### src/rtl/br_update_arb_pkg.sv
// Shared branch-prediction types and default sizes.
//   BrInstType_t : control-flow instruction class
//   BrUpdate_t   : one update record at the default address width
package br_update_arb_pkg;

  typedef enum logic [1:0] {
    BR_BRANCH,
    BR_JUMP,
    BR_CALL,
    BR_RETURN
  } BrInstType_t;

  localparam int unsigned BrAddrW   = 32;
  localparam int unsigned BtbDepth  = 512;
  localparam int unsigned UpdqDepth = 4;
  localparam int unsigned StarveLim = 3;

  typedef struct packed {
    BrInstType_t        btype;
    logic               taken;
    logic               miss;
    logic [BrAddrW-1:0] pc;
    logic [BrAddrW-1:0] tar;
  } BrUpdate_t;

endpackage

### src/rtl/br_update_arb_if.sv
// Bundle of commit, decode-insert and update-port signals for br_update_arb.
//   slave  : the arbiter (consumes com_*/dec_*/flush, produces upd_*, stalls, acks)
//   master : the surrounding pipeline / predictor side
interface br_update_arb_if import br_update_arb_pkg::*; #(
  parameter int unsigned ADDR  = 32,
  parameter int unsigned IDX_W = 9
) ();

  logic              com_valid;
  BrInstType_t       com_type;
  logic              com_taken;
  logic              com_miss;
  logic [ADDR-1:0]   com_pc;
  logic [ADDR-1:0]   com_tar;
  logic              com_stall;

  logic              dec_ins_req;
  BrInstType_t       dec_ins_type;
  logic [ADDR-1:0]   dec_ins_pc;
  logic [ADDR-1:0]   dec_ins_tar;
  logic              dec_ins_ack;

  logic              flush;

  logic              upd_valid;
  logic              upd_inval;
  logic [IDX_W-1:0]  upd_idx;
  logic [ADDR-1:0]   upd_pc;
  logic [ADDR-1:0]   upd_tar;
  BrInstType_t       upd_type;
  logic              upd_taken;
  logic              upd_miss;
  logic              upd_pred_en;
  logic              init_done;

  modport slave (
    input  com_valid, com_type, com_taken, com_miss, com_pc, com_tar,
    input  dec_ins_req, dec_ins_type, dec_ins_pc, dec_ins_tar, flush,
    output com_stall, dec_ins_ack,
    output upd_valid, upd_inval, upd_idx, upd_pc, upd_tar, upd_type,
    output upd_taken, upd_miss, upd_pred_en, init_done
  );

  modport master (
    output com_valid, com_type, com_taken, com_miss, com_pc, com_tar,
    output dec_ins_req, dec_ins_type, dec_ins_pc, dec_ins_tar, flush,
    input  com_stall, dec_ins_ack,
    input  upd_valid, upd_inval, upd_idx, upd_pc, upd_tar, upd_type,
    input  upd_taken, upd_miss, upd_pred_en, init_done
  );

endinterface

### src/rtl/br_upd_fifo.sv
// Synchronous FIFO for committed branch updates.
//   clk_i, rst_i      : clock, synchronous active-high reset (empties the FIFO)
//   push_i, wdata_i   : write; ignored when full unless a pop happens the same cycle
//   pop_i, rdata_o    : head entry is shown combinationally, pop advances it
//   full_o, empty_o   : registered occupancy flags
// Depth must be a power of two >= 2; pointers carry one extra MSB for full/empty.
module br_upd_fifo import br_update_arb_pkg::*; #(
  parameter int unsigned Depth = UpdqDepth,
  parameter type         T     = BrUpdate_t
) (
  input  logic clk_i,
  input  logic rst_i,
  input  logic push_i,
  input  T     wdata_i,
  input  logic pop_i,
  output T     rdata_o,
  output logic full_o,
  output logic empty_o
);

  localparam int unsigned Aw = $clog2(Depth);

  T             mem_q [Depth];
  logic [Aw:0]  wptr_q, wptr_d;
  logic [Aw:0]  rptr_q, rptr_d;
  logic         do_push, do_pop;

  assign empty_o = (wptr_q == rptr_q);
  assign full_o  = (wptr_q[Aw] != rptr_q[Aw]) && (wptr_q[Aw-1:0] == rptr_q[Aw-1:0]);
  assign do_pop  = pop_i && !empty_o;
  assign do_push = push_i && (!full_o || do_pop);
  assign rdata_o = mem_q[rptr_q[Aw-1:0]];

  always_comb begin
    wptr_d = wptr_q;
    rptr_d = rptr_q;
    if (do_push) wptr_d = wptr_q + 1'b1;
    if (do_pop)  rptr_d = rptr_q + 1'b1;
  end

  always_ff @(posedge clk_i) begin
    if (rst_i) begin
      wptr_q <= '0;
      rptr_q <= '0;
    end else begin
      wptr_q <= wptr_d;
      rptr_q <= rptr_d;
    end
  end

  // Storage is not reset; only the pointers define validity.
  always_ff @(posedge clk_i) begin
    if (do_push) mem_q[wptr_q[Aw-1:0]] <= wdata_i;
  end

endmodule

### src/rtl/br_update_arb.sv
// Single write port into the branch-prediction structures.
//   clk, reset : clock, synchronous active-high reset
//   bus        : br_update_arb_if.slave -- commit input (com_*), decode BTB insert
//                (dec_ins_*), flush, and the update port (upd_*, init_done)
// After reset every BTB index is invalidated once; then committed updates (buffered)
// and decode inserts share the port, with a starvation limit protecting decode.
// Optional: define BR_UPD_BYPASS_EN to let a commit hitting an empty FIFO be
// granted in the same cycle instead of being queued.
module br_update_arb import br_update_arb_pkg::*; #(
  parameter int unsigned ADDR       = BrAddrW,
  parameter int unsigned BTB_DEPTH  = BtbDepth,
  parameter int unsigned UPDQ_DEPTH = UpdqDepth,
  parameter int unsigned STARVE_LIM = StarveLim,
  parameter int unsigned BTB_IDX    = $clog2(BTB_DEPTH)
) (
  input  logic           clk,
  input  logic           reset,
  br_update_arb_if.slave bus
);

  typedef struct packed {
    BrInstType_t     btype;
    logic            taken;
    logic            miss;
    logic [ADDR-1:0] pc;
    logic [ADDR-1:0] tar;
  } entry_t;

  typedef enum logic {StInit, StRun} state_e;

  localparam int unsigned        StarveW   = $clog2(STARVE_LIM + 1) > 0 ?
                                             $clog2(STARVE_LIM + 1) : 1;
  localparam logic [BTB_IDX-1:0] SweepLast = BTB_IDX'(BTB_DEPTH - 1);
  localparam logic [StarveW-1:0] StarveMax = StarveW'(STARVE_LIM);

  state_e               state_q, state_d;
  logic [BTB_IDX-1:0]   sweep_q, sweep_d;
  logic [StarveW-1:0]   starve_q, starve_d;

  entry_t com_entry, head, sel;
  logic   fifo_push, fifo_pop, fifo_full, fifo_empty;
  logic   bypass, dec_forced;

  assign com_entry = '{btype: bus.com_type, taken: bus.com_taken, miss: bus.com_miss,
                       pc: bus.com_pc, tar: bus.com_tar};

  br_upd_fifo #(
    .Depth (UPDQ_DEPTH),
    .T     (entry_t)
  ) u_fifo (
    .clk_i   (clk),
    .rst_i   (reset),
    .push_i  (fifo_push),
    .wdata_i (com_entry),
    .pop_i   (fifo_pop),
    .rdata_o (head),
    .full_o  (fifo_full),
    .empty_o (fifo_empty)
  );

  always_comb begin
    state_d         = state_q;
    sweep_d         = sweep_q;
    starve_d        = starve_q;
    fifo_push       = 1'b0;
    fifo_pop        = 1'b0;
    sel             = head;
    bypass          = 1'b0;
    dec_forced      = 1'b0;
    bus.com_stall   = 1'b1;
    bus.dec_ins_ack = 1'b0;
    bus.upd_valid   = 1'b0;
    bus.upd_inval   = 1'b0;
    bus.upd_idx     = '0;
    bus.upd_pc      = '0;
    bus.upd_tar     = '0;
    bus.upd_type    = BR_BRANCH;
    bus.upd_taken   = 1'b0;
    bus.upd_miss    = 1'b0;
    bus.upd_pred_en = 1'b0;
    bus.init_done   = 1'b0;

    // Outputs hold their reset values while reset is asserted.
    if (!reset) begin
      unique case (state_q)
        StInit: begin
          bus.upd_valid = 1'b1;
          bus.upd_inval = 1'b1;
          bus.upd_idx   = sweep_q;
          sweep_d       = sweep_q + 1'b1;
          if (sweep_q == SweepLast) begin
            state_d       = StRun;
            bus.init_done = 1'b1;
          end
        end

        StRun: begin
          bus.init_done = 1'b1;
          bus.com_stall = fifo_full;
          dec_forced    = bus.dec_ins_req && (starve_q == StarveMax);
`ifdef BR_UPD_BYPASS_EN
          bypass        = fifo_empty && bus.com_valid;
`endif
          fifo_push     = bus.com_valid && !fifo_full;

          if ((!fifo_empty || bypass) && !dec_forced) begin
            fifo_pop  = !fifo_empty;
            sel       = fifo_empty ? com_entry : head;
            // A bypassed commit is consumed directly and never queued.
            if (fifo_empty) fifo_push = 1'b0;
            bus.upd_valid   = 1'b1;
            bus.upd_pc      = sel.pc;
            bus.upd_tar     = sel.tar;
            bus.upd_type    = sel.btype;
            bus.upd_taken   = sel.taken;
            bus.upd_miss    = sel.miss;
            bus.upd_pred_en = (sel.btype == BR_BRANCH);
            starve_d        = bus.dec_ins_req ? starve_q + 1'b1 : '0;
          end else if (bus.dec_ins_req && !bus.flush) begin
            bus.dec_ins_ack = 1'b1;
            bus.upd_valid   = 1'b1;
            bus.upd_pc      = bus.dec_ins_pc;
            bus.upd_tar     = bus.dec_ins_tar;
            bus.upd_type    = bus.dec_ins_type;
            bus.upd_taken   = 1'b1;
            starve_d        = '0;
          end

          if (bus.flush) starve_d = '0;
        end
      endcase
    end
  end

  always_ff @(posedge clk) begin
    if (reset) begin
      state_q  <= StInit;
      sweep_q  <= '0;
      starve_q <= '0;
    end else begin
      state_q  <= state_d;
      sweep_q  <= sweep_d;
      starve_q <= starve_d;
    end
  end

endmodule

### src/flat_wrapper.sv
// flat-port wrapper written by rule: the top's interface ports become plain ports
module br_update_arb_flat import br_update_arb_pkg::*;
#(
  parameter int unsigned ADDR       = BrAddrW,
  parameter int unsigned BTB_DEPTH  = BtbDepth,
  parameter int unsigned UPDQ_DEPTH = UpdqDepth,
  parameter int unsigned STARVE_LIM = StarveLim,
  parameter int unsigned BTB_IDX    = $clog2(BTB_DEPTH)
)
  (clk, reset, bus_com_valid, bus_com_type, bus_com_taken, bus_com_miss, bus_com_pc, bus_com_tar, bus_dec_ins_req, bus_dec_ins_type, bus_dec_ins_pc, bus_dec_ins_tar, bus_flush, bus_com_stall, bus_dec_ins_ack, bus_upd_valid, bus_upd_inval, bus_upd_idx, bus_upd_pc, bus_upd_tar, bus_upd_type, bus_upd_taken, bus_upd_miss, bus_upd_pred_en, bus_init_done);
  br_update_arb_if #(.ADDR(ADDR), .IDX_W(BTB_IDX)) bus_i ();
  input  logic clk;
  input  logic reset;
  input wire logic [$bits(bus_i.com_valid)-1:0] bus_com_valid;
  input wire logic [$bits(bus_i.com_type)-1:0] bus_com_type;
  input wire logic [$bits(bus_i.com_taken)-1:0] bus_com_taken;
  input wire logic [$bits(bus_i.com_miss)-1:0] bus_com_miss;
  input wire logic [$bits(bus_i.com_pc)-1:0] bus_com_pc;
  input wire logic [$bits(bus_i.com_tar)-1:0] bus_com_tar;
  input wire logic [$bits(bus_i.dec_ins_req)-1:0] bus_dec_ins_req;
  input wire logic [$bits(bus_i.dec_ins_type)-1:0] bus_dec_ins_type;
  input wire logic [$bits(bus_i.dec_ins_pc)-1:0] bus_dec_ins_pc;
  input wire logic [$bits(bus_i.dec_ins_tar)-1:0] bus_dec_ins_tar;
  input wire logic [$bits(bus_i.flush)-1:0] bus_flush;
  output wire logic [$bits(bus_i.com_stall)-1:0] bus_com_stall;
  output wire logic [$bits(bus_i.dec_ins_ack)-1:0] bus_dec_ins_ack;
  output wire logic [$bits(bus_i.upd_valid)-1:0] bus_upd_valid;
  output wire logic [$bits(bus_i.upd_inval)-1:0] bus_upd_inval;
  output wire logic [$bits(bus_i.upd_idx)-1:0] bus_upd_idx;
  output wire logic [$bits(bus_i.upd_pc)-1:0] bus_upd_pc;
  output wire logic [$bits(bus_i.upd_tar)-1:0] bus_upd_tar;
  output wire logic [$bits(bus_i.upd_type)-1:0] bus_upd_type;
  output wire logic [$bits(bus_i.upd_taken)-1:0] bus_upd_taken;
  output wire logic [$bits(bus_i.upd_miss)-1:0] bus_upd_miss;
  output wire logic [$bits(bus_i.upd_pred_en)-1:0] bus_upd_pred_en;
  output wire logic [$bits(bus_i.init_done)-1:0] bus_init_done;
  assign bus_i.com_valid = bus_com_valid;
  assign bus_i.com_type = bus_com_type;
  assign bus_i.com_taken = bus_com_taken;
  assign bus_i.com_miss = bus_com_miss;
  assign bus_i.com_pc = bus_com_pc;
  assign bus_i.com_tar = bus_com_tar;
  assign bus_i.dec_ins_req = bus_dec_ins_req;
  assign bus_i.dec_ins_type = bus_dec_ins_type;
  assign bus_i.dec_ins_pc = bus_dec_ins_pc;
  assign bus_i.dec_ins_tar = bus_dec_ins_tar;
  assign bus_i.flush = bus_flush;
  assign bus_com_stall = bus_i.com_stall;
  assign bus_dec_ins_ack = bus_i.dec_ins_ack;
  assign bus_upd_valid = bus_i.upd_valid;
  assign bus_upd_inval = bus_i.upd_inval;
  assign bus_upd_idx = bus_i.upd_idx;
  assign bus_upd_pc = bus_i.upd_pc;
  assign bus_upd_tar = bus_i.upd_tar;
  assign bus_upd_type = bus_i.upd_type;
  assign bus_upd_taken = bus_i.upd_taken;
  assign bus_upd_miss = bus_i.upd_miss;
  assign bus_upd_pred_en = bus_i.upd_pred_en;
  assign bus_init_done = bus_i.init_done;
  br_update_arb #(.ADDR(ADDR), .BTB_DEPTH(BTB_DEPTH), .UPDQ_DEPTH(UPDQ_DEPTH), .STARVE_LIM(STARVE_LIM), .BTB_IDX(BTB_IDX)) u_core (.clk(clk), .reset(reset), .bus(bus_i));
endmodule
### config.mk
export PLATFORM = ihp-sg13g2
export DESIGN_NAME = br_update_arb_flat
export DESIGN_NICKNAME = d
export VERILOG_FILES = /design/src/rtl/br_update_arb_pkg.sv /design/src/rtl/br_update_arb_if.sv /design/src/rtl/br_upd_fifo.sv /design/src/rtl/br_update_arb.sv /design/src/flat_wrapper.sv
export SDC_FILE = /design/constraint.sdc
export NUM_CORES = 1
export LEC_CHECK = 0
export BUFFER_PORTS_ARGS = -buffer_cell sg13g2_buf_4
export CORE_MARGIN = 30
export CORE_UTILIZATION = 30
export DETAILED_ROUTE_END_ITERATION = 8
export PLACE_DENSITY = 0.52
export SYNTH_ARGS = -nofsm -noshare
export SYNTH_HDL_FRONTEND = slang
export SYNTH_SLANG_ARGS = --single-unit
### constraint.sdc
create_clock -name clk -period 1.75 [get_ports clk]
set_input_delay 0.35 -clock clk [delete_from_list [all_inputs] [get_ports clk]]
set_output_delay 0.35 -clock clk [all_outputs]
set_load 0.005 [all_outputs]
==> impl_metrics.py, run 1 <==
metrics = {
    "clock_network": {
        "clock_path_buffers": 3,
        "cts_tree": "built",
        "htreeDepth": 3,
        "root_buffer": "buf_16",
        "clock_sinks": 292,
        "clock_latency_ns": 0.27,
        "cts_made_buffers": 46,
        "cts.clk_slew.worst_paths_ns": 0.02,
    },
    "run": {
        "drv_cap": 0,
    },
    "power_and_ir_drop": {
        "finalPower_mw": 16.1,
        "power.density_nw_per_um2": 469,
        "comb_power_share_pct": 4.0,
        "peakVddDrop_v": 0.00488,
        "pwr-share-clk_pct": 38.3,
        "pwr-share-seq_pct": 57.7,
        "switching_power_mw": 2.41,
        "netSwitchingFraction_pct": 15.0,
        "power.leakage_nw": 3540,
        "p_int_mw": 13.7,
    },
    "logic_synthesis": {
        "synth_cell_type_count": 31,
        "synth_area_leaders": "dfrbpq_1, mux2_1, mux4_1",
        "synth_top_area_cell": "dfrbpq_1",
        "synth.most_common_cell": "dfrbpq_1",
        "yosysSeqAreaShare_pct": 54.6,
        "synthCells": 1035,
        "synth.top_cell.area_share_pct": 54.6,
        "syn_area_um2": 26200,
        "synth_common_cells": "dfrbpq_1, mux2_1, inv_1",
        "avgSynthCellArea_um2": 25.3,
        "ys.warnings.count": 1,
        "synth_top_flop_cell": "dfrbpq_1",
        "ys_ff_latch": 292,
    },
    "sta": {
        "rsz0062_at_grt": "true",
        "clock.fmax_ghz": 0.562,
        "slew_headroom_pct": 88.9,
        "hold_violations": 0,
        "fin_crit_sh_pct": 102,
        "drv_fanout": 0,
        "final_max_slew_viol_count": 0,
        "setup_viol": 4,
        "worst_slew_pin_slew_ns": 0.278,
        "period_minus_slack_ns": 1.78,
        "worst_slack_ns": -0.0302,
        "skew_ns": 0.00725,
    },
    "placement": {
        "place_area_um2": 31300,
        "dp.final_hpwl_um": 43100,
        "io_buffers": 221,
        "place_congestion": 0.566,
    },
    "detailed_routing": {
        "drtIter0Drc": 190,
        "drt_first_pass_iters": 4,
        "via_per_inst": 5.46,
        "ant_nets": 0,
        "vias": 9153,
        "wire_per_inst_um": 33.1,
        "wl_um": 55400,
        "drc_errors": 0,
    },
    "worst_setup_path": {
        "worstPathMaxFanout": 6,
        "cp-end-kind": "primary output",
        "critPathLaunchType": "register",
        "rr_worst_depth": 11,
        "cp.required_ns": 1.40,
        "arrival_ns": 1.43,
        "worst-setup-path-type": "reg -> out",
    },
    "global_routing": {
        "grt_pass1_wl_um": 81200,
        "gr-total-overflow": 0,
        "antenna_found_initial": 0,
        "grt_max_degree": 9,
        "grt_pass1_vias": 10593,
        "track_usage_pct": 5.69,
    },
    "die": {
        "initial_utilization_pct": 30.1,
        "coreArea_um2": 87000,
        "die_y_um": 356,
        "fp-row-count": 78,
        "tap_cells": 0,
        "die_w_um": 356,
        "num_io_pins": 222,
        "die_area_um2": 126000,
    },
    "layout": {
        "fillers": 5219,
        "seqCellArea_um2": 14300,
        "syn_to_final_growth_pct": 30.8,
        "final_core_util_pct": 39.4,
        "final_area_um2": 34300,
        "multiInputGateArea_um2": 9880,
        "n_antenna_cell": 0,
        "drive_above_1_share_pct": 23.2,
        "fin_nets": 1812,
    },
    "hold_path": {
        "holdCritPathClass": "in -> reg",
        "holdPathStages": 2,
    },
    "outcome": {
        "status": "complete, but fails checks",
        "violations": "negative setup slack",
    },
}
-- metrics by stage --
stage          setup WS (ns)  setup TNS, ns  hold WS (ns)  instances
6_report             -0.0302        -0.0489         0.261       1675
5_1_grt               -0.201          -8.78         0.223       1675
4_1_cts              -0.0640          -2.37         0.219       1664
3_5_place_dp          -0.125         -0.851         0.310       1595
3_3_place_gp          0.0589              0         0.308       1594
2_1_floorplan          0.328              0         0.298       1326
-- cell usage in the layout (no fill, tap or decap), types with 3 or more instances in the layout --
master    synthesis  routed
tiehi             1     292
dfrbpq_1        292     285
mux2_1          278     278
buf_4             8     234
inv_1            74      74
nand3_1          72      72
o21ai_1          70      70
mux4_1           68      68
buf_1            17      62
buf_16           13      52
buf_2            18      43
buf_8            27      40
nor2_1           22      22
and2_1           11      10
nand2_1          10      10
xnor2_1           9       9
dfrbpq_2          0       7
nor2b_1           7       6
nand4_1           6       6
a21oi_1           5       5
nor2_2            4       4
nor3_1            5       4
xor2_1            3       3
nand3b_1          3       3
-- worst paths after layout --
path	startpoint	endpoint	slack, ns
min	bus_flush	u_core.starve_q[1]	0.26
max	u_core.u_fifo.wptr_q[1]	bus_upd_pc[22]	-0.03
max reg2reg	u_core.u_fifo.rptr_q[0]	u_core.u_fifo.mem_q[2][8]	0.18
min reg2reg	u_core.u_fifo.mem_q[1][45]	u_core.u_fifo.mem_q[1][45]	0.31
-- metal layers --
layer	wire length, um	vias to the layer above	part of all wire [%]	track usage, %
Metal1	-	5007	-	-
Metal3	31300	26	56	11.7
Metal5	0	-	0	0
Metal4	146	0	0.26	0
Metal2	24100	4120	43	10.9
-- critical path: stages (launching register included) --
cell and delay (ns):
dfrbpq_2 0.19, xnor2_1 0.13, and3_1 0.17, o21ai_1 0.12, buf_1 0.11, buf_8 0.10
buf_1 0.08, buf_1 0.06, o21ai_1 0.09, buf_4 0.11
-- registers in the layout, summed over array words and instances (netlist names), named ones only --
register and count:
u_core.starve_q 2, u_core.state_q 1, u_core.sweep_q 9, u_core.u_fifo.mem_q 272
u_core.u_fifo.rptr_q 3, u_core.u_fifo.wptr_q 3
-- cell families (layout without fill, tap and decap cells) --
logic type | after synthesis | in the layout | synth area share (%)
muxes | 346 | 346 | 29.1
DFF | 292 | 292 | 54.6
buffers and inverters | 157 | 506 | 7.75
and+or+nand+nor | 149 | 149 | 5.12
AOI/OAI and AO/OA | 78 | 78 | 2.73
xor gates and xnor gates | 12 | 12 | 0.665
other | 1 | 292 | 0.0277
-- power groups by stage --
stage | registers (mW) | clock network (mW) | logic (mW)
after floorplan | 9.33 | 0 | 0.278
after global placement | 9.35 | 0 | 0.575
after detailed placement | 9.35 | 0 | 0.578
after CTS | 9.27 | 6.24 | 0.596
after global routing | 9.28 | 6.49 | 0.716
final | 9.27 | 6.15 | 0.644
-- what timing repair did --
action / 4_1_cts / 5_1_grt
hold buffers: 0 / 0
setup buffers: 19 / 14
gates resized for setup: 38 / 40
endpoints found under the setup margin: 71 / 137
pin swaps: 10 / 11
-- cell type report --
| type | count | share of cell area [%] |
|---|---|---|
| flip-flops and latches | 292 | 41.8 |
| multi-input cells | 585 | 28.8 |
| repair buffers | 382 | 15.5 |
| clock buffers | 49 | 6.48 |
| tie cells | 292 | 6.18 |
| inverters | 74 | 1.18 |
| clock inverters | 1 | 0.0318 |
Note: power is estimated with default switching activity, not from simulation.
==> run 2: changes to the inputs <==
--- a/config.mk
+++ b/config.mk
@@ -7,9 +7,9 @@
 export LEC_CHECK = 0
 export BUFFER_PORTS_ARGS = -buffer_cell sg13g2_buf_4
 export CORE_MARGIN = 30
-export CORE_UTILIZATION = 30
+export CORE_UTILIZATION = 35
 export DETAILED_ROUTE_END_ITERATION = 8
-export PLACE_DENSITY = 0.52
+export PLACE_DENSITY = 0.58
 export SYNTH_ARGS = -nofsm -noshare
 export SYNTH_HDL_FRONTEND = slang
 export SYNTH_SLANG_ARGS = --single-unit
==> run 2 against run 1 <==
Net effect:
- the flow still finishes with violations (negative setup slack)
- hold slack worse by 0.053 ns
- first-iteration DRC count up 68%
- global-route usage up 0.62 points
- total power down 2.3%
- worst setup slack worse by 0.056 ns
- register-to-register slack worse by 0.04 ns
- routed wire length down 2.2%
- combinational power up 17%
- utilization up 7.3 points
- sequential share of layout area down 0.49 points
==> impl_metrics.py, run 2 (synthesis results as in run 1) <==
metrics = {
    "outcome": {
        "status": "complete, but fails checks",
        "violations": "negative setup slack",
    },
    "clock_network": {
        "cts.clk_slew.worst_paths_ns": 0.03,
        "ctsHoldBuffers": 0,
        "htreeDepth": 3,
        "clock_path_buffers": 3,
        "root_buffer": "buf_8",
        "clock_sinks": 292,
        "cts_made_buffers": 46,
        "clock_latency_ns": 0.31,
        "cts_tree": "built",
    },
    "global_routing": {
        "grt_pass1_vias": 10426,
        "grt_max_degree": 9,
        "antenna_found_initial": 0,
        "track_usage_pct": 6.31,
        "grt_pass1_wl_um": 80500,
        "gr-total-overflow": 0,
    },
    "placement": {
        "place_congestion": 0.547,
        "dp_slack_ns": -0.0450,
        "io_buffers": 221,
        "dp.final_hpwl_um": 42000,
    },
    "detailed_routing": {
        "drtIter0Drc": 320,
        "drt_first_pass_iters": 4,
        "ant_nets": 0,
        "wl_um": 54200,
        "dr_wl_metal3_um": 25400,
        "dr_wl_metal4_um": 241,
        "wl_metal2_um": 28600,
        "vias": 9166,
        "wire_per_inst_um": 32.1,
        "via_per_inst": 5.43,
        "drc_errors": 0,
    },
    "run": {
        "drv_cap": 0,
    },
    "hold_path": {
        "holdPathStages": 2,
        "holdCritPathClass": "in -> reg",
        "min_from": "bus_flush",
        "hold_end": "u_core.starve_q[1]",
    },
    "die": {
        "fp-row-count": 72,
        "tap_cells": 0,
        "die_area_um2": 111000,
        "coreArea_um2": 74300,
        "die_y_um": 334,
        "initial_utilization_pct": 35.3,
        "num_io_pins": 222,
        "die_w_um": 334,
    },
    "sta": {
        "setup_viol": 47,
        "fin_crit_sh_pct": 105,
        "hold_violations": 0,
        "timing.hold.ws_ns": 0.208,
        "worst_slack_ns": -0.0863,
        "rsz0062_at_grt": "true",
        "skew_ns": 0.00615,
        "worst_slew_pin_slew_ns": 0.215,
        "drv_fanout": 0,
        "clock.fmax_ghz": 0.545,
        "slew_headroom_pct": 91.4,
        "period_minus_slack_ns": 1.84,
        "final_max_slew_viol_count": 0,
    },
    "worst_setup_path": {
        "crit_cells": 10,
        "r2r-start": "u_core.u_fifo.rptr_q[1]",
        "arrival_ns": 1.49,
        "worstPathBufferInverterCount": 6,
        "cp_cell_sequence": "xnor2_1, and3_2, o21ai_1, buf_2, buf_8, buf_2, buf_8, buf_8, o21ai_1, buf_4",
        "rrSetupSlack_ns": 0.14,
        "worstPathMaxFanout": 8,
        "critPathLaunchType": "register",
        "worst-setup-path-type": "reg -> out",
        "crit_top_cell": "buf_8",
        "rr_worst_depth": 12,
        "cp.required_ns": 1.40,
        "crit_family": "buffers and inverters",
        "cp_slowest_cell": "dfrbpq_2",
        "cpPeakStageDelay_ns": 0.19,
        "cp-end-kind": "primary output",
        "timing.rr.end": "u_core.u_fifo.mem_q[2][10]",
    },
    "layout": {
        "syn_to_final_growth_pct": 32.3,
        "drive_above_1_share_pct": 24.2,
        "final_cell_mix": "tiehi, dfrbpq_1, mux2_1, buf_4, inv_1",
        "fin_nets": 1826,
        "largest_register_ffs": 272,
        "final_common_cell": "tiehi",
        "n_antenna_cell": 0,
    },
    "power_and_ir_drop": {
        "power.leakage_nw": 2760,
        "finalPower_mw": 15.7,
        "power.density_nw_per_um2": 453,
        "peakVddDrop_v": 0.00712,
    },
}
[run 2: cell types whose count changed in the layout (fill, tap and decap cells not counted), moves of 3 or more]
cell,before,now
buf_16,52,55
buf_1,62,59
buf_8,40,49
buf_4,234,240
[run 2: final cells by class]
class                   instances  area (um2)
fillers                      4141       39600
flip-flops and latches        292       14300
multi-input cells             585        9890
repair buffers                396        5920
tie cells                     292        2120
clock buffers                  49        2030
inverters                      74         403
clock inverters                 1        10.9
[run 2: worst max path at each step]
stage,startpoint,endpoint,slack [ns]
global placement,reset,bus_upd_pred_en,-0.01
global route,u_core.u_fifo.rptr_q[0],bus_upd_pc[7],-0.23
CTS,u_core.u_fifo.wptr_q[0],bus_upd_pc[7],-0.14
finish,u_core.u_fifo.rptr_q[0],bus_upd_tar[13],-0.09
detailed placement,u_core.u_fifo.wptr_q[0],bus_upd_pc[17],-0.04
floorplan,reset,bus_upd_pc[10],0.33
[run 2: through the flow]
stage	setup TNS [ns]	instances	util, %	instance area [um2]
after floorplan	0	1326	-	28300
after global placement	-0.0102	1601	42.5	31600
after detailed placement	-0.0822	1603	42.5	31600
after CTS	-3.41	1684	46.4	34500
after global routing	-12.04	1689	46.7	34700
final	-1.21	1689	46.7	34700
[run 2: worst reg2reg max path, stage by stage, from the launching register on]
cell and delay [ns]:
dfrbpq_2 0.19, xnor2_1 0.11, buf_2 0.09, buf_1 0.06, buf_2 0.07, buf_1 0.06
and3_2 0.11, buf_1 0.10, nor2_2 0.12, buf_8 0.12, buf_4 0.10, buf_2 0.16
mux2_1 0.19
[run 2: timing repair]
| action | CTS | global route |
|---|---|---|
| resized for setup | 84 | 33 |
| setup endpoints to repair | 71 | 233 |
| pin swaps | 23 | 14 |
| setup buffers | 32 | 15 |
[run 2: power breakdown]
| part | internal [mW] | total (mW) | switching, mW |
|---|---|---|---|
| clock | 3.69 | 5.68 | 1.98 |
| combinational | 0.443 | 0.753 | 0.310 |
| sequential | 9.22 | 9.27 | 0.0475 |
| total | 13.4 | 15.7 | 2.34 |
[run 2: layer usage]
layer	vias to the layer above	share of wire, %	GRT usage, %
Metal2	4093	53	14.8
Metal1	5034	-	-
Metal3	39	47	10.8
Metal4	0	0.44	0.0189
Metal5	-	0	0
==> run 3: changes to the inputs <==
--- a/config.mk
+++ b/config.mk
@@ -9,7 +9,7 @@
 export CORE_MARGIN = 30
 export CORE_UTILIZATION = 35
 export DETAILED_ROUTE_END_ITERATION = 8
-export PLACE_DENSITY = 0.58
+export PLACE_DENSITY = 0.6
 export SYNTH_ARGS = -nofsm -noshare
 export SYNTH_HDL_FRONTEND = slang
 export SYNTH_SLANG_ARGS = --single-unit
==> constraint.sdc (replaced) <==
create_clock -name clk -period 1.65 [get_ports clk]
set_input_delay 0.33 -clock clk [delete_from_list [all_inputs] [get_ports clk]]
set_output_delay 0.33 -clock clk [all_outputs]
set_load 0.005 [all_outputs]
==> run 3 against run 2 <==
Net effect:
- the flow still finishes with violations (negative setup slack)
- flip-flop and latch count did not move
- critical path depth fell by 2
- total power rose by 5.4%
- global-route usage fell by 0.25 points
- sequential power rose by 6.0%
- clock skew rose by 0.0025 ns
- final cell count fell by 0.77%
- critical path type unchanged
- critical endpoint is now bus_upd_pc[16]
- largest power group unchanged
==> impl_metrics.py, run 3 (synthesis results as in run 1) <==
metrics = {
    "global_routing": {
        "track_usage_pct": 6.05,
        "grt_pass1_wl_um": 77200,
        "gr-total-overflow": 0,
        "antenna_found_initial": 0,
        "grt_max_degree": 9,
        "grt_pass1_vias": 10366,
    },
    "run": {
        "drv_cap": 0,
    },
    "detailed_routing": {
        "drc_errors": 0,
        "drt_first_pass_iters": 4,
        "dr_wl_metal3_um": 25000,
        "wl_metal2_um": 26700,
        "wl_um": 52000,
        "ant_nets": 0,
        "drtIter0Drc": 280,
        "dr_wl_metal4_um": 296,
        "wire_per_inst_um": 31.0,
        "via_per_inst": 5.44,
        "vias": 9122,
    },
    "clock_network": {
        "clock_path_buffers": 3,
        "clock_sinks": 292,
        "ctsHoldBuffers": 0,
        "cts_tree": "built",
        "clock_latency_ns": 0.32,
        "cts_made_buffers": 46,
        "cts.clk_slew.worst_paths_ns": 0.03,
        "root_buffer": "buf_8",
        "htreeDepth": 3,
    },
    "hold_path": {
        "holdCritPathClass": "in -> reg",
    },
    "outcome": {
        "status": "complete, but fails checks",
        "violations": "negative setup slack",
    },
    "power_and_ir_drop": {
        "netSwitchingFraction_pct": 14.9,
        "switching_power_mw": 2.46,
        "finalPower_mw": 16.5,
        "power.density_nw_per_um2": 481,
        "p_int_mw": 14.1,
        "power.leakage_nw": 2770,
        "pwr-share-clk_pct": 36.4,
        "comb_power_share_pct": 4.2,
        "pwr-share-seq_pct": 59.4,
        "peakVddDrop_v": 0.00810,
    },
    "sta": {
        "final_max_slew_viol_count": 0,
        "rsz0062_at_grt": "true",
        "hold_violations": 0,
        "tns_ns": -3.88,
        "clock.fmax_ghz": 0.564,
        "drv_fanout": 0,
        "skew_ns": 0.00869,
        "fin_crit_sh_pct": 108,
        "slew_headroom_pct": 90.3,
        "setup_viol": 67,
        "worst_slack_ns": -0.124,
        "period_minus_slack_ns": 1.77,
        "worst_slew_pin_slew_ns": 0.243,
    },
    "layout": {
        "fin_nets": 1813,
        "fillers": 4163,
        "multiInputGateArea_um2": 9890,
        "drive_above_1_share_pct": 23.7,
        "n_antenna_cell": 0,
        "final_cell_mix": "tiehi, dfrbpq_1, mux2_1, buf_4, inv_1",
        "seqCellArea_um2": 14300,
        "final_common_cell": "tiehi",
        "largest_register_ffs": 272,
        "final_core_util_pct": 46.3,
        "syn_to_final_growth_pct": 31.2,
        "final_area_um2": 34400,
    },
    "die": {
        "die_area_um2": 111000,
        "initial_utilization_pct": 35.3,
        "coreArea_um2": 74300,
        "tap_cells": 0,
        "fp-row-count": 72,
        "die_y_um": 334,
        "num_io_pins": 222,
        "die_w_um": 334,
    },
    "worst_setup_path": {
        "cp_slowest_cell": "dfrbpq_2",
        "worst-setup-path-type": "reg -> out",
        "arrival_ns": 1.44,
        "worstPathMaxFanout": 8,
        "critPathLaunchType": "register",
        "crit_top_cell": "o21ai_1",
        "cpPeakStageDelay_ns": 0.19,
        "cp.required_ns": 1.32,
        "cp_cell_sequence": "xnor2_1, and3_1, o21ai_1, buf_2, buf_8, buf_16, o21ai_1, buf_4",
        "cp-end-kind": "primary output",
    },
    "placement": {
        "place_congestion": 0.549,
        "io_buffers": 221,
        "place_area_um2": 31500,
        "dp.final_hpwl_um": 40000,
    },
}
-- run 3: cell count changes in the layout (fill, tap and decap cells not counted), moves of 3 or more --
cell | before | now
buf_2 | 42 | 35
buf_16 | 55 | 48
buf_8 | 49 | 54
buf_1 | 59 | 56
-- run 3: critical path, delay by kind of cell (launching register included) --
kind,cells,cell delay [ns]
compound gates,2,0.22
xor+xnor,1,0.12
flops,1,0.19
simple gates,1,0.16
buf+inv,4,0.42
-- run 3: worst paths after layout --
kind / to / from / slack, ns / depth (start not counted)
worst max-delay path: bus_upd_pc[16] / u_core.u_fifo.wptr_q[1] / -0.12 / 8
worst min-delay path: u_core.starve_q[1] / bus_flush / 0.19 / 2
worst min register to register: u_core.u_fifo.mem_q[1][36] / u_core.u_fifo.mem_q[1][36] / 0.31 / 1
worst max register to register: u_core.u_fifo.mem_q[0][51] / u_core.u_fifo.wptr_q[1] / 0.11 / 12
-- run 3: metal layers --
layer   GRT usage, %  vias up  share of wire [%]
Metal5             0        -                  0
Metal1             -     4996                  -
Metal3          10.8       54                 48
Metal2          13.6     4072                 51
Metal4             0        0               0.57
-- run 3: power by group through the flow --
stage                     sequential, mW  clock [mW]  combinational [mW]
after floorplan                     9.89           0               0.294
after global placement              9.91           0               0.613
after detailed placement            9.91           0               0.620
after CTS                           9.83        6.13               0.665
after global routing                9.84        6.38               0.760
final                               9.83        6.02               0.690
-- run 3: timing repair --
action,in CTS,in global routing
resized for setup,60,21
setup buffers,17,16
pin swaps,11,10
setup endpoints to repair,71,145
-- run 3: layout make-up --
type	instances	area share, %
Multi-Input combinational cell	585	28.8
Clock buffer	49	5.89
Timing Repair Buffer	383	16.3
Clock inverter	1	0.0317
Sequential cell	292	41.6
Tie cell	292	6.16
Inverter	74	1.18
-- run 3: per-stage QoR --
stage | setup slack, ns | hold slack (ns) | cells
final | -0.124 | 0.187 | 1676
after global routing | -0.273 | 0.141 | 1676
after CTS | -0.171 | 0.150 | 1661
after detailed placement | -0.00628 | 0.309 | 1594
after global placement | 0.0307 | 0.308 | 1594
after floorplan | 0.268 | 0.298 | 1326
